===== src/rtl/pipe_pkg.sv =====
// rtl/pipe_pkg.sv - shared state encoding and NOP control constants for the hazard controller
package pipe_pkg;

  typedef enum logic [1:0] {
    ST_RUN      = 2'd0,
    ST_MEM_WAIT = 2'd1,
    ST_ERR      = 2'd2
  } state_t;

  // Control bits zeroed when ID/EX takes a bubble
  typedef struct packed {
    logic reg_write;
    logic mem2reg;
    logic mem_read;
    logic mem_write;
  } ctrl_t;

  localparam ctrl_t      NOP_CTRL = '0;
  localparam logic [4:0] REG_ZERO = 5'd0;

endpackage


===== src/rtl/pipe_hazard_ctrl_if.sv =====
// rtl/pipe_hazard_ctrl_if.sv - pipeline-side signals of the hazard controller
interface pipe_hazard_ctrl_if #(
  parameter int CNT_W = 16
);
  logic             IDEX_MemRead_i;
  logic [4:0]       IDEX_RDaddr_i;
  logic [4:0]       IFID_RSaddr_i;
  logic [4:0]       IFID_RTaddr_i;
  logic             Branch_taken_i;
  logic             DMemReq_i;
  logic             DMemAck_i;
  logic             PC_write_o;
  logic             IFID_write_o;
  logic             IFID_flush_o;
  logic             IDEX_bubble_o;
  logic             Hold_o;
  logic             MEMWB_bubble_o;
  logic             Err_o;
  logic [CNT_W-1:0] Stall_cnt_o;

  modport master (
    output IDEX_MemRead_i, IDEX_RDaddr_i, IFID_RSaddr_i, IFID_RTaddr_i,
           Branch_taken_i, DMemReq_i, DMemAck_i,
    input  PC_write_o, IFID_write_o, IFID_flush_o, IDEX_bubble_o,
           Hold_o, MEMWB_bubble_o, Err_o, Stall_cnt_o
  );

  modport slave (
    input  IDEX_MemRead_i, IDEX_RDaddr_i, IFID_RSaddr_i, IFID_RTaddr_i,
           Branch_taken_i, DMemReq_i, DMemAck_i,
    output PC_write_o, IFID_write_o, IFID_flush_o, IDEX_bubble_o,
           Hold_o, MEMWB_bubble_o, Err_o, Stall_cnt_o
  );

endinterface


===== src/rtl/hazard_detect.sv =====
// rtl/hazard_detect.sv - combinational load-use dependency check between EX and ID
module hazard_detect
  import pipe_pkg::*;
(
  input  logic       i_mem_read,
  input  logic [4:0] i_rd_addr,
  input  logic [4:0] i_rs_addr,
  input  logic [4:0] i_rt_addr,
  output logic       o_load_use
);

  // r0 is hardwired to zero, so a load targeting it never creates a dependency
  assign o_load_use = i_mem_read && (i_rd_addr != REG_ZERO) &&
                      ((i_rd_addr == i_rs_addr) || (i_rd_addr == i_rt_addr));

endmodule


===== src/rtl/pipe_hazard_ctrl.sv =====
// rtl/pipe_hazard_ctrl.sv - pipeline stall/flush/hold control with memory-wait timeout
module pipe_hazard_ctrl
  import pipe_pkg::*;
#(
  parameter int TIMEOUT = 64,
  parameter int CNT_W   = 16
) (
  input  logic              clk_i,
  input  logic              rst_i,
  pipe_hazard_ctrl_if.slave bus
);

  localparam int                WAIT_W    = $clog2(TIMEOUT + 1);
  localparam logic [WAIT_W-1:0] TIMEOUT_W = WAIT_W'(TIMEOUT);

  state_t             r_state;
  state_t             w_state;
  state_t             w_state_next;
  logic [WAIT_W-1:0]  r_wait_cnt;
  logic [WAIT_W-1:0]  w_wait_next;
  logic [WAIT_W-1:0]  w_wait_inc;
  logic               r_err;
  logic [CNT_W-1:0]   r_stall_cnt;
  logic               w_load_use;
  logic               w_holding;
  logic               w_lu_stall;
  logic               w_pc_write;

  hazard_detect u_hazard_detect (
    .i_mem_read (bus.IDEX_MemRead_i),
    .i_rd_addr  (bus.IDEX_RDaddr_i),
    .i_rs_addr  (bus.IFID_RSaddr_i),
    .i_rt_addr  (bus.IFID_RTaddr_i),
    .o_load_use (w_load_use)
  );

  // While reset is asserted the outputs decode as if already in RUN
  assign w_state    = rst_i ? ST_RUN : r_state;
  assign w_wait_inc = r_wait_cnt + 1'b1;

  always_comb begin
    w_state_next = w_state;
    w_wait_next  = r_wait_cnt;
    w_holding    = 1'b0;
    case (w_state)
      ST_RUN: begin
        if (bus.DMemReq_i && !bus.DMemAck_i) begin
          w_holding    = 1'b1;
          w_state_next = ST_MEM_WAIT;
          w_wait_next  = WAIT_W'(1);
        end
      end
      ST_MEM_WAIT: begin
        if (bus.DMemAck_i) begin
          w_state_next = ST_RUN;
          w_wait_next  = '0;
        end else begin
          w_holding   = 1'b1;
          w_wait_next = w_wait_inc;
          if (w_wait_inc == TIMEOUT_W) begin
            w_state_next = ST_ERR;
          end
        end
      end
      ST_ERR: begin
        w_holding = 1'b1;
      end
      default: begin
        w_state_next = ST_RUN;
        w_wait_next  = '0;
      end
    endcase
    w_lu_stall = !w_holding && w_load_use;
    w_pc_write = !(w_holding || w_lu_stall);
  end

  // A taken branch is only flushed when the PC actually advances; otherwise it re-resolves
  assign bus.PC_write_o     = w_pc_write;
  assign bus.IFID_write_o   = w_pc_write;
  assign bus.IFID_flush_o   = w_pc_write && bus.Branch_taken_i;
  assign bus.IDEX_bubble_o  = w_lu_stall;
  assign bus.Hold_o         = w_holding;
  assign bus.MEMWB_bubble_o = w_holding;
  assign bus.Err_o          = r_err;
  assign bus.Stall_cnt_o    = r_stall_cnt;

  always_ff @(posedge clk_i) begin
    if (rst_i) begin
      r_state     <= ST_RUN;
      r_wait_cnt  <= '0;
      r_err       <= 1'b0;
      r_stall_cnt <= '0;
    end else begin
      r_state    <= w_state_next;
      r_wait_cnt <= w_wait_next;
      r_err      <= (w_state_next == ST_ERR);
      if (!w_pc_write && !(&r_stall_cnt)) begin
        r_stall_cnt <= r_stall_cnt + 1'b1;
      end
    end
  end

endmodule


===== src/flat_wrapper.sv =====
// flat-port wrapper written by rule: the top's interface ports become plain ports
module pipe_hazard_ctrl_flat import pipe_pkg::*;
#(
  parameter int TIMEOUT = 64,
  parameter int CNT_W   = 16
)
  (clk_i, rst_i, bus_IDEX_MemRead_i, bus_IDEX_RDaddr_i, bus_IFID_RSaddr_i, bus_IFID_RTaddr_i, bus_Branch_taken_i, bus_DMemReq_i, bus_DMemAck_i, bus_PC_write_o, bus_IFID_write_o, bus_IFID_flush_o, bus_IDEX_bubble_o, bus_Hold_o, bus_MEMWB_bubble_o, bus_Err_o, bus_Stall_cnt_o);
  pipe_hazard_ctrl_if #(.CNT_W(CNT_W)) bus_i ();
  input  logic clk_i;
  input  logic rst_i;
  input wire logic [$bits(bus_i.IDEX_MemRead_i)-1:0] bus_IDEX_MemRead_i;
  input wire logic [$bits(bus_i.IDEX_RDaddr_i)-1:0] bus_IDEX_RDaddr_i;
  input wire logic [$bits(bus_i.IFID_RSaddr_i)-1:0] bus_IFID_RSaddr_i;
  input wire logic [$bits(bus_i.IFID_RTaddr_i)-1:0] bus_IFID_RTaddr_i;
  input wire logic [$bits(bus_i.Branch_taken_i)-1:0] bus_Branch_taken_i;
  input wire logic [$bits(bus_i.DMemReq_i)-1:0] bus_DMemReq_i;
  input wire logic [$bits(bus_i.DMemAck_i)-1:0] bus_DMemAck_i;
  output wire logic [$bits(bus_i.PC_write_o)-1:0] bus_PC_write_o;
  output wire logic [$bits(bus_i.IFID_write_o)-1:0] bus_IFID_write_o;
  output wire logic [$bits(bus_i.IFID_flush_o)-1:0] bus_IFID_flush_o;
  output wire logic [$bits(bus_i.IDEX_bubble_o)-1:0] bus_IDEX_bubble_o;
  output wire logic [$bits(bus_i.Hold_o)-1:0] bus_Hold_o;
  output wire logic [$bits(bus_i.MEMWB_bubble_o)-1:0] bus_MEMWB_bubble_o;
  output wire logic [$bits(bus_i.Err_o)-1:0] bus_Err_o;
  output wire logic [$bits(bus_i.Stall_cnt_o)-1:0] bus_Stall_cnt_o;
  assign bus_i.IDEX_MemRead_i = bus_IDEX_MemRead_i;
  assign bus_i.IDEX_RDaddr_i = bus_IDEX_RDaddr_i;
  assign bus_i.IFID_RSaddr_i = bus_IFID_RSaddr_i;
  assign bus_i.IFID_RTaddr_i = bus_IFID_RTaddr_i;
  assign bus_i.Branch_taken_i = bus_Branch_taken_i;
  assign bus_i.DMemReq_i = bus_DMemReq_i;
  assign bus_i.DMemAck_i = bus_DMemAck_i;
  assign bus_PC_write_o = bus_i.PC_write_o;
  assign bus_IFID_write_o = bus_i.IFID_write_o;
  assign bus_IFID_flush_o = bus_i.IFID_flush_o;
  assign bus_IDEX_bubble_o = bus_i.IDEX_bubble_o;
  assign bus_Hold_o = bus_i.Hold_o;
  assign bus_MEMWB_bubble_o = bus_i.MEMWB_bubble_o;
  assign bus_Err_o = bus_i.Err_o;
  assign bus_Stall_cnt_o = bus_i.Stall_cnt_o;
  pipe_hazard_ctrl #(.TIMEOUT(TIMEOUT), .CNT_W(CNT_W)) u_core (.clk_i(clk_i), .rst_i(rst_i), .bus(bus_i));
endmodule

===== config.mk =====
export PLATFORM = ihp-sg13g2
export DESIGN_NAME = pipe_hazard_ctrl_flat
export DESIGN_NICKNAME = d
export VERILOG_FILES = /design/src/rtl/pipe_pkg.sv /design/src/rtl/pipe_hazard_ctrl_if.sv /design/src/rtl/hazard_detect.sv /design/src/rtl/pipe_hazard_ctrl.sv /design/src/flat_wrapper.sv
export SDC_FILE = /design/constraint.sdc
export NUM_CORES = 1
export LEC_CHECK = 0
export BUFFER_PORTS_ARGS = -buffer_cell sg13g2_buf_2
export CAP_MARGIN = 0
export CORE_ASPECT_RATIO = 1.75
export CORE_MARGIN = 35
export CORE_UTILIZATION = 30
export CTS_BUF_LIST = sg13g2_buf_16
export CTS_CLUSTER_DIAMETER = 50
export DETAILED_ROUTE_END_ITERATION = 10
export PLACE_DENSITY = 0.48
export RECOVER_POWER = 25
export SETUP_SLACK_MARGIN = 0.1
export SLEW_MARGIN = 30
export SYNTH_ARGS = -nofsm -noshare
export SYNTH_HDL_FRONTEND = slang
export SYNTH_HIERARCHICAL = 1
export SYNTH_SLANG_ARGS = --single-unit

===== constraint.sdc =====
create_clock -name clk_i -period 1.7 [get_ports clk_i]
set_clock_uncertainty 0.15 [all_clocks]
set_input_delay 0.17 -clock clk_i [delete_from_list [all_inputs] [get_ports clk_i]]
set_output_delay 0.17 -clock clk_i [all_outputs]
set_load 0.05 [all_outputs]

== After elaboration in Yosys (flattened, before gate mapping) ==
Cells that the tools add are included.
Cells by class
  add/sub/neg operators: 2
  equality and inequality tests: 7
  multiplexer cells: 11
  bitwise gates (word level): 1
  reduce and logical (&&, ||, !) cells: 16
Operators with widths (count)
  one-hot mux 7 bit (3 select lines): 1
  adder 16 x 1 -> 16 bit, second input constant: 1
  AND reduction 16 bit: 1
  two-way mux 7 bit: 2
  == test 5 bit: 2
  two-way mux 2 bit: 4
  adder 7 x 1 -> 7 bit, second input constant: 1
  == test 7 bit, second input constant: 1
  logical AND 1 bit: 6
  one-hot mux 2 bit (3 select lines): 1
  nonzero test 5 bit: 1
  == test 2 bit, second input constant: 2
  logical NOT 1 bit: 4
  one-hot mux 1 bit (3 select lines): 1
  == test 2 x 1 -> 1 bit, second input constant: 1
  logical NOT 2 bit: 1
  logical OR 1 bit: 2
  two-way mux 1 bit: 2
  inequality test 2 x 1 -> 1 bit, second input constant: 1
  AND reduction 2 bit: 1
  inverter 1 bit: 1
Word-level totals
  register bits after elaboration: 26
  bits of input ports: 21
  output and inout bits: 23
  logic and storage cells: 41

== Depth between registers and ports, before layout ==
Gate-level depths: netlist of the first run.
  word-level depth: 9
  mapped depth: 10
  depth with buffers taken out: 8

== Cells and area by module ==
Netlist of the first run, hierarchy kept.
By module, submodules not included
  pipe_hazard_ctrl: times used 1, cells each 177, area an instance 2814.1 um2, sequential area each 1224.7 um2
  hazard_detect: times used 1, cells each 17, area an instance 228.6 um2, sequential area each 0.0 um2

== Least setup slack after synthesis of the first run ==
OpenSTA, ideal clock, no wires.
  path type: register to output
  start point: register u_core.r_state[1]
  end point: output bus_IDEX_bubble_o
  data arrival time: 1.224 ns
  required time: 1.380 ns
  setup slack: 0.156 ns
  cell stages (with the launch flop): 5
  path buffers: 0
  cell sequence: dfrbpq_1 nor2_2 and2_2 or3_1 nor2_1
Between the ends
  longest elaborated chain between the ends: 5
  elaborated cells on any way between the ends: 7
  classes of those cells: eq/ne: 2; mux: 2; reduce/logical: 3
RTL lines
  from (decl): RTL line pipe_hazard_ctrl.sv:16  | state_t r_state;
  from (signal assigned): RTL line pipe_hazard_ctrl.sv:94  | r_state <= w_state_next;
  two-way mux 2 bit *: RTL line pipe_hazard_ctrl.sv:38  | assign w_state = rst_i ? ST_RUN : r_state;
  == test 2 bit (tied with other cells): RTL line pipe_hazard_ctrl.sv:45  | case (w_state)
  one-hot mux 1 bit (3 select lines) *: RTL line pipe_hazard_ctrl.sv:45
  net bus_Hold_o: RTL line flat_wrapper.sv:22  | output wire logic [$bits(bus_i.Hold_o)-1:0] bus_Hold_o;
  logical NOT 1 bit *: RTL line pipe_hazard_ctrl.sv:73  | w_lu_stall = !w_holding && w_load_use;
  logical AND 1 bit *: RTL line pipe_hazard_ctrl.sv:73
  to (decl): RTL line flat_wrapper.sv:21  | output wire logic [$bits(bus_i.IDEX_bubble_o)-1:0] bus_IDEX_bubble_o;
The timed path passes the listed nets; every way through them passes the cells marked *.

== Worst setup path after layout of the first run ==
  start point: input bus_IDEX_RDaddr_i[1]
  end point: output bus_IFID_flush_o
Between the ends
  longest elaborated chain between the ends: 7
  elaborated cells on any way between the ends: 10
  classes of those cells: eq/ne: 2; reduce/logical: 8
RTL lines
  from (decl): RTL line flat_wrapper.sv:12  | input wire logic [$bits(bus_i.IDEX_RDaddr_i)-1:0] bus_IDEX_RDaddr_i;
  == test 5 bit / nonzero test 5 bit (equally long branches): RTL line hazard_detect.sv:14, hazard_detect.sv:13
  logical OR 1 bit / logical AND 1 bit (equally long branches): RTL line hazard_detect.sv:14, hazard_detect.sv:13
  logical AND 1 bit *: RTL line hazard_detect.sv:13  | assign o_load_use = i_mem_read && (i_rd_addr != REG_ZERO) &&
  net u_core.w_load_use: RTL line pipe_hazard_ctrl.sv:24  | logic w_load_use;
  logical AND 1 bit *: RTL line pipe_hazard_ctrl.sv:73
  logical OR 1 bit *: RTL line pipe_hazard_ctrl.sv:74  | w_pc_write = !(w_holding || w_lu_stall);
  logical NOT 1 bit *: RTL line pipe_hazard_ctrl.sv:74
  logical AND 1 bit *: RTL line pipe_hazard_ctrl.sv:80  | assign bus.IFID_flush_o = w_pc_write && bus.Branch_taken_i;
  to (decl): RTL line flat_wrapper.sv:20  | output wire logic [$bits(bus_i.IFID_flush_o)-1:0] bus_IFID_flush_o;
Marked as above.

==> reports/results.tsv, run 1 <==
metric	value	unit
maximum vdd drop	0.00145	V
first-pass GRT wire length	10300	um
post-route setup TNS	0	ns
area leader, netlist	dfrbpq_1	
Slew Viols, Final	0	
min cycle time layout	1.53	ns
Commonest cells post-synth	dfrbpq_1, nor2_1, a21oi_1, nand2_1	
WL per Instance	25.1	um
DRT Wirelength	6910	um
Seq/Total Area, Yosys	40.3	%
TritonCTS clock tree	done	
Die Ht	203	um
Ports	44	
Initial Utilization	31.2	%
Slew HR	90.6	%
switch share	17.7	%
Die W	146	um
max-fanout violation count	0	
Setup-failing EPs final	0	
GRT overflow	0	
Comb pwr share	9.8	%
crit path launch type	primary input	
via/cell ratio	5.26	
Leak	380	nW
Rows	34	
slew of the pin with the lowest slew margin	0.236	ns
H-Tree Depth	2	
Crit Path Category	in2out	
Fill cells	663	
DRC	0	
CTS Buffer Depth	2	
final worst path period share	90.2	%
Psw	0.280	mW
Final Core Density	39.4	%
critical-path cell list	buf_2, or4_1, o21ai_1, a21oi_2, or4_1, inv_8, buf_8, and2_1, buf_8	
Final Hold Fails	0	
fin nets	295	
total clock sinks	25	
Top delay family on crit path	simple AND/OR/NAND/NOR gates	
CP arrival	1.21	ns
WL Metal2	4600	um
total CTS buffers	5	
worst slack, placed	0.106	ns
Detail Route Antenna Nets	0	
register bit total from synthesis	25	
Core Area	9750	sq um
Root Driver	buf_16	
Clock power frac	39.0	%
Worst setup EP type	primary output	
Tapcells	0	
share of cells above drive strength 1	18.2	%
Power Dens Cells	413	nW/um^2
hpwl dp	5840	um
top cell type's share of synthesized area	40.3	%
Skew-Pair Late Insertion Delay	0.14	ns
Internal	1.30	mW
antenna cells	0	
DP Area	3570	sq um
Netlist cell types	35	
RSZ-0062 raised after global routing	false	
Finished Layout Cells	275	
max incr delay on CP	0.27	ns
die area	29700	sq um
largest net degree at the start of global routing	9	
area grow syn2layout	26.1	%
initial drt markers	59	
synthesized area	3040	sq um
Slowest cell on crit path	or4_1	
Initial DRT Pass Iterations	4	
Clock transition at path regs	0.02	ns
Metal4 WL	68	um
CP startpoint	bus_IDEX_RDaddr_i[1]	
gr usage total	3.20	%
Cells after DPL	264	
synthesized area per cell	15.7	sq um
Yosys warnings	5	
hold_sp	rst_i	
antenna violations before repair	0	
Worst Path Required	1.38	ns
Synth Flop Type	dfrbpq_1	
fin area	3840	sq um
Peak Freq	652	MHz
I/O Buffers	43	
MaxCap Viol Count	0	
vias in the first global route	1440	
reg2reg start	u_core/r_state[1]$_SDFF_PP0_	
Syn Inst Count	194	
CP Max Fanout	7	
R2R setup slack	0.21	ns
DR WL Metal3	2240	um
Reg power frac	51.3	%
status	finished clean	
vias	1447	
HP Class	in2reg	
GP Congestion	0.478	
Area contributors post-synth	dfrbpq_1, mux2_1, nor2_1, a21oi_1, nor2b_1	
hold_buf cts	0	
most frequent cell after synthesis	dfrbpq_1	
Buffers & Inverters on Critical Path	4	
worst setup margin	0.166	ns
stage by stage:
step,total power [mW],hold slack [ns]
finish,1.58,0.0704
global route,1.64,0.0822
CTS,1.60,0.0695
detailed placement,0.967,0.161
global placement,0.967,0.152
floorplan,0.929,0.137
path summary, 6_finish.rpt:
check,endpoint,cells past startpoint
worst max-delay path,bus_IFID_flush_o,9
worst min-delay path,u_core/r_wait_cnt[5]$_SDFFE_PP0P_,2
worst max register to register,u_core/bus.Stall_cnt_o[13]$_SDFFE_PP0P_,7
worst min register to register,u_core/bus.Stall_cnt_o[5]$_SDFFE_PP0P_,2
per-layer routing:
metal	GRT usage [%]	part of all wire, %	vias up
Metal1	-	-	826
Metal5	0	0	-
Metal2	9.47	67	609
Metal4	0.0589	0.98	0
Metal3	3.86	32	12
flip-flops by register name (all words and copies together), names as in the netlist:
name,flops
u_core/r_wait_cnt,7
u_core/bus.Stall_cnt_o,16
u_core/r_state,2
worst reg2reg max path, delay by kind of cell (launching register included):
kind	cells	stage delay, ns
simple gates	4	0.70
buf+inv	2	0.13
mux	1	0.21
flops	1	0.20
area by class of cell:
cell class / instances / area [sq um] / area share [%]
Clock buffer: 5 / 227 / 5.91
Clock inverter: 3 / 16.3 / 0.426
Inverter: 6 / 45.4 / 1.18
Multi-Input combinational cell: 152 / 1620 / 42.2
Sequential cell: 25 / 1220 / 31.9
Tie cell: 25 / 181 / 4.73
Timing Repair Buffer: 59 / 523 / 13.6
kinds of logic after synthesis:
group / after synthesis / synth area share [%]
AND/OR/NAND/NOR: 103 / 33.2
AO/OA/AOI/OAI: 28 / 8.58
flip-flops: 25 / 40.3
buffers and inverters: 16 / 6.44
multiplexers: 11 / 6.56
XOR/XNOR: 10 / 4.77
other: 1 / 0.239
cell usage in the layout (no fill, tap or decap), types with 3 or more instances in the layout:
cell type | netlist | routed
nand2_1 | 13 | 13
mux2_1 | 11 | 11
nand2b_1 | 4 | 4
nor4_2 | 3 | 3
xor2_1 | 6 | 6
and4_1 | 4 | 4
nor4_1 | 5 | 5
o21ai_1 | 8 | 8
buf_16 | 1 | 5
nor3_1 | 6 | 6
xnor2_1 | 4 | 4
a21oi_1 | 17 | 16
nand3_1 | 9 | 9
and2_1 | 7 | 7
nor2b_1 | 11 | 11
inv_1 | 5 | 8
dfrbpq_1 | 25 | 25
or4_1 | 3 | 3
or3_1 | 3 | 3
tiehi | 1 | 25
nor3_2 | 3 | 3
buf_2 | 0 | 30
buf_1 | 6 | 26
nor2_1 | 23 | 23
power by group through the flow:
| stage | Combinational, mW | Clock (mW) | Sequential [mW] |
|---|---|---|---|
| final | 0.155 | 0.617 | 0.812 |
| after global routing | 0.168 | 0.656 | 0.813 |
| after CTS | 0.149 | 0.636 | 0.812 |
| after detailed placement | 0.149 | 0 | 0.818 |
| after global placement | 0.149 | 0 | 0.818 |
| after floorplan | 0.104 | 0 | 0.825 |
repair_timing:
action,4_1_cts,5_1_grt
setup buffers,0,3
hold endpoints to repair,0,0
gates resized for setup,0,4
endpoints found under the setup margin,0,2
Power figures use the tool's default switching activity.
==> run 2: changes to the inputs <==
--- a/config.mk
+++ b/config.mk
@@ -10,7 +10,6 @@
 export CORE_ASPECT_RATIO = 1.75
 export CORE_MARGIN = 35
 export CORE_UTILIZATION = 30
-export CTS_BUF_LIST = sg13g2_buf_16
 export CTS_CLUSTER_DIAMETER = 50
 export DETAILED_ROUTE_END_ITERATION = 10
 export PLACE_DENSITY = 0.48
==> run 2 against run 1 <==
Final area fell by 3.4%. Largest cell class unchanged. Final cell count rose by 1.1%. Maximum frequency down 0.95%.
==> reports/results.tsv, run 2 (synthesis results as in run 1) <==
metric	value	unit	change
CP startpoint	u_core/r_state[1]$_SDFF_PP0_		was bus_IDEX_RDaddr_i[1]
GRT overflow	0		unchanged
I/O Buffers	43		unchanged
share of cells above drive strength 1	18.7	%	was 18.2%
antenna cells	0		unchanged
crit path launch type	flip-flop		was primary input
fin area	3710	sq um	was 3840 sq um
Rows	34		unchanged
hpwl dp	5840	um	unchanged
Slew HR	90.6	%	about the same
overall power	1.21	mW	was 1.58 mW
Fill cells	679		was 663
DRC	0		unchanged
hold slack	0.00412	ns	was 0.0704 ns
Multi-input gate area	1620	sq um	unchanged
DP Area	3570	sq um	unchanged
Comb pwr share	12.7	%	was 9.8%
Initial DRT Pass Iterations	4		unchanged
Ports	44		unchanged
initial drt markers	78		was 59
CP Max Fanout	7		unchanged
commonest cells after routing, fill and taps aside	buf_2, buf_1, dfrbpq_1, tiehi, nor2_1		unchanged
post-route setup TNS	0	ns	unchanged
min cycle time layout	1.55	ns	was 1.53 ns
Internal	0.978	mW	was 1.30 mW
DRT Wirelength	6940	um	was 6910 um
CTS Buffer Depth	2		unchanged
Die W	146	um	unchanged
reg2reg start	u_core/bus.Stall_cnt_o[0]$_SDFFE_PP0P_		was u_core/r_state[1]$_SDFF_PP0_
gr usage total	3.22	%	was 3.20%
Clock transition at path regs	0.05	ns	was 0.02 ns
Leak	382	nW	was 380 nW
Power Dens Cells	327	nW/um^2	was 413 nW/um^2
final worst path period share	91.1	%	was 90.2%
Tapcells	0		unchanged
MaxCap Viol Count	0		unchanged
FF+latch area	1220	sq um	unchanged
Initial Utilization	31.2	%	unchanged
slew of the pin with the lowest slew margin	0.236	ns	about the same
antenna violations before repair	0		unchanged
Worst setup EP type	primary output		unchanged
max-fanout violation count	0		unchanged
Reg power frac	66.4	%	was 51.3%
WL per Instance	25.0	um	was 25.1 um
Crit Path Category	reg2out		was in2out
TritonCTS clock tree	done		unchanged
R2R setup slack	0.24	ns	was 0.21 ns
switch share	19.4	%	was 17.7%
R2R cell count	6		was 7
Cells after DPL	264		unchanged
end of the critical path	bus_IFID_flush_o		unchanged
HP Class	in2reg		unchanged
Slew Viols, Final	0		unchanged
Root Driver	buf_4		was buf_16
CP arrival	1.23	ns	was 1.21 ns
Skew-Pair Late Insertion Delay	0.20	ns	was 0.14 ns
Clock power frac	20.9	%	was 39.0%
via/cell ratio	5.24		was 5.26
GP Congestion	0.478		unchanged
maximum vdd drop	0.00291	V	was 0.00145 V
total clock sinks	25		unchanged
Detail Route Antenna Nets	0		unchanged
RSZ-0062 raised after global routing	false		unchanged
total CTS buffers	5		unchanged
Die Ht	203	um	unchanged
Final Hold Fails	0		unchanged
fin nets	298		was 295
Peak Freq	646	MHz	was 652 MHz
largest net degree at the start of global routing	9		unchanged
H-Tree Depth	2		unchanged
most common cell after layout, fill and taps aside	buf_2		unchanged
hold_buf cts	0		unchanged
status	finished clean		unchanged
Core Area	9750	sq um	unchanged
first-pass GRT wire length	10300	um	about the same
Largest register FFs	16		unchanged
Psw	0.236	mW	was 0.280 mW
vias	1457		was 1447
R2R Path End	u_core/bus.Stall_cnt_o[8]$_SDFFE_PP0P_		was u_core/bus.Stall_cnt_o[13]$_SDFFE_PP0P_
Finished Layout Cells	278		was 275
Worst Path Required	1.38	ns	about the same
area grow syn2layout	21.9	%	was 26.1%
Setup-failing EPs final	0		unchanged
die area	29700	sq um	unchanged
vias in the first global route	1433		was 1440
-- run 2: cell types whose count changed in the layout (fill, tap and decap cells not counted) --
cell,previous run,this run
buf_1,26,27
buf_4,1,6
buf_16,5,0
buf_2,30,32
-- run 2: repair_timing --
| item | 4_1_cts | 5_1_grt |
|---|---|---|
| resized for setup | 0 | 6 |
| pin swaps | 1 | 3 |
| setup endpoints to repair | 1 | 2 |
| gates cloned | 0 | 0 |
| setup buffers | 0 | 6 |
-- run 2: how the worst min path moves through the flow --
stage,to,cells after the start,from,slack [ns]
floorplan,u_core/r_wait_cnt[3]$_SDFFE_PP0P_,2,u_core/r_wait_cnt[3]$_SDFFE_PP0P_,0.14
global placement,u_core/r_wait_cnt[3]$_SDFFE_PP0P_,2,u_core/r_wait_cnt[3]$_SDFFE_PP0P_,0.15
detailed placement,u_core/bus.Stall_cnt_o[5]$_SDFFE_PP0P_,2,u_core/bus.Stall_cnt_o[5]$_SDFFE_PP0P_,0.16
CTS,u_core/r_wait_cnt[5]$_SDFFE_PP0P_,2,rst_i,0.005
global route,u_core/r_wait_cnt[5]$_SDFFE_PP0P_,2,rst_i,0.003
finish,u_core/r_wait_cnt[5]$_SDFFE_PP0P_,2,rst_i,0.004
-- run 2: stage by stage --
| stage | setup WS, ns | utilization [%] |
|---|---|---|
| floorplan | 0.156 | - |
| global placement | 0.120 | 36.6 |
| detailed placement | 0.106 | 36.6 |
| CTS | 0.103 | 37.5 |
| global route | 0.0727 | 38.0 |
| finish | 0.151 | 38.0 |
-- run 2: cell type report --
class | count | share of cell area [%]
Timing Repair Buffer | 62 | 14.8
Clock buffer | 5 | 1.96
Multi-Input combinational cell | 152 | 43.7
Sequential cell | 25 | 33.0
Clock inverter | 3 | 0.440
Tie cell | 25 | 4.89
Inverter | 6 | 1.22
-- run 2: power groups by stage --
stage	logic (mW)	registers, mW	clock network [mW]
after CTS	0.149	0.806	0.266
final	0.154	0.807	0.253
after global routing	0.168	0.806	0.290
after detailed placement	0.149	0.818	0
after global placement	0.149	0.818	0
after floorplan	0.104	0.825	0
-- run 2: layer usage --
layer / global-route usage, % / wire length [um] / part of all wire, % / vias up
Metal5: 0 / 0 / 0 / -
Metal4: 0 / 160 / 2.3 / 0
Metal3: 3.91 / 2230 / 32 / 18
Metal2: 9.57 / 4550 / 66 / 607
Metal1: - / - / - / 832
-- run 2: worst max-delay path: stages (launching register included) --
cell and delay [ns]:
dfrbpq_1 0.23, nor2_2 0.07, and2_2 0.11, or4_1 0.29, inv_8 0.05, buf_8 0.08
and2_1 0.10, buf_8 0.09
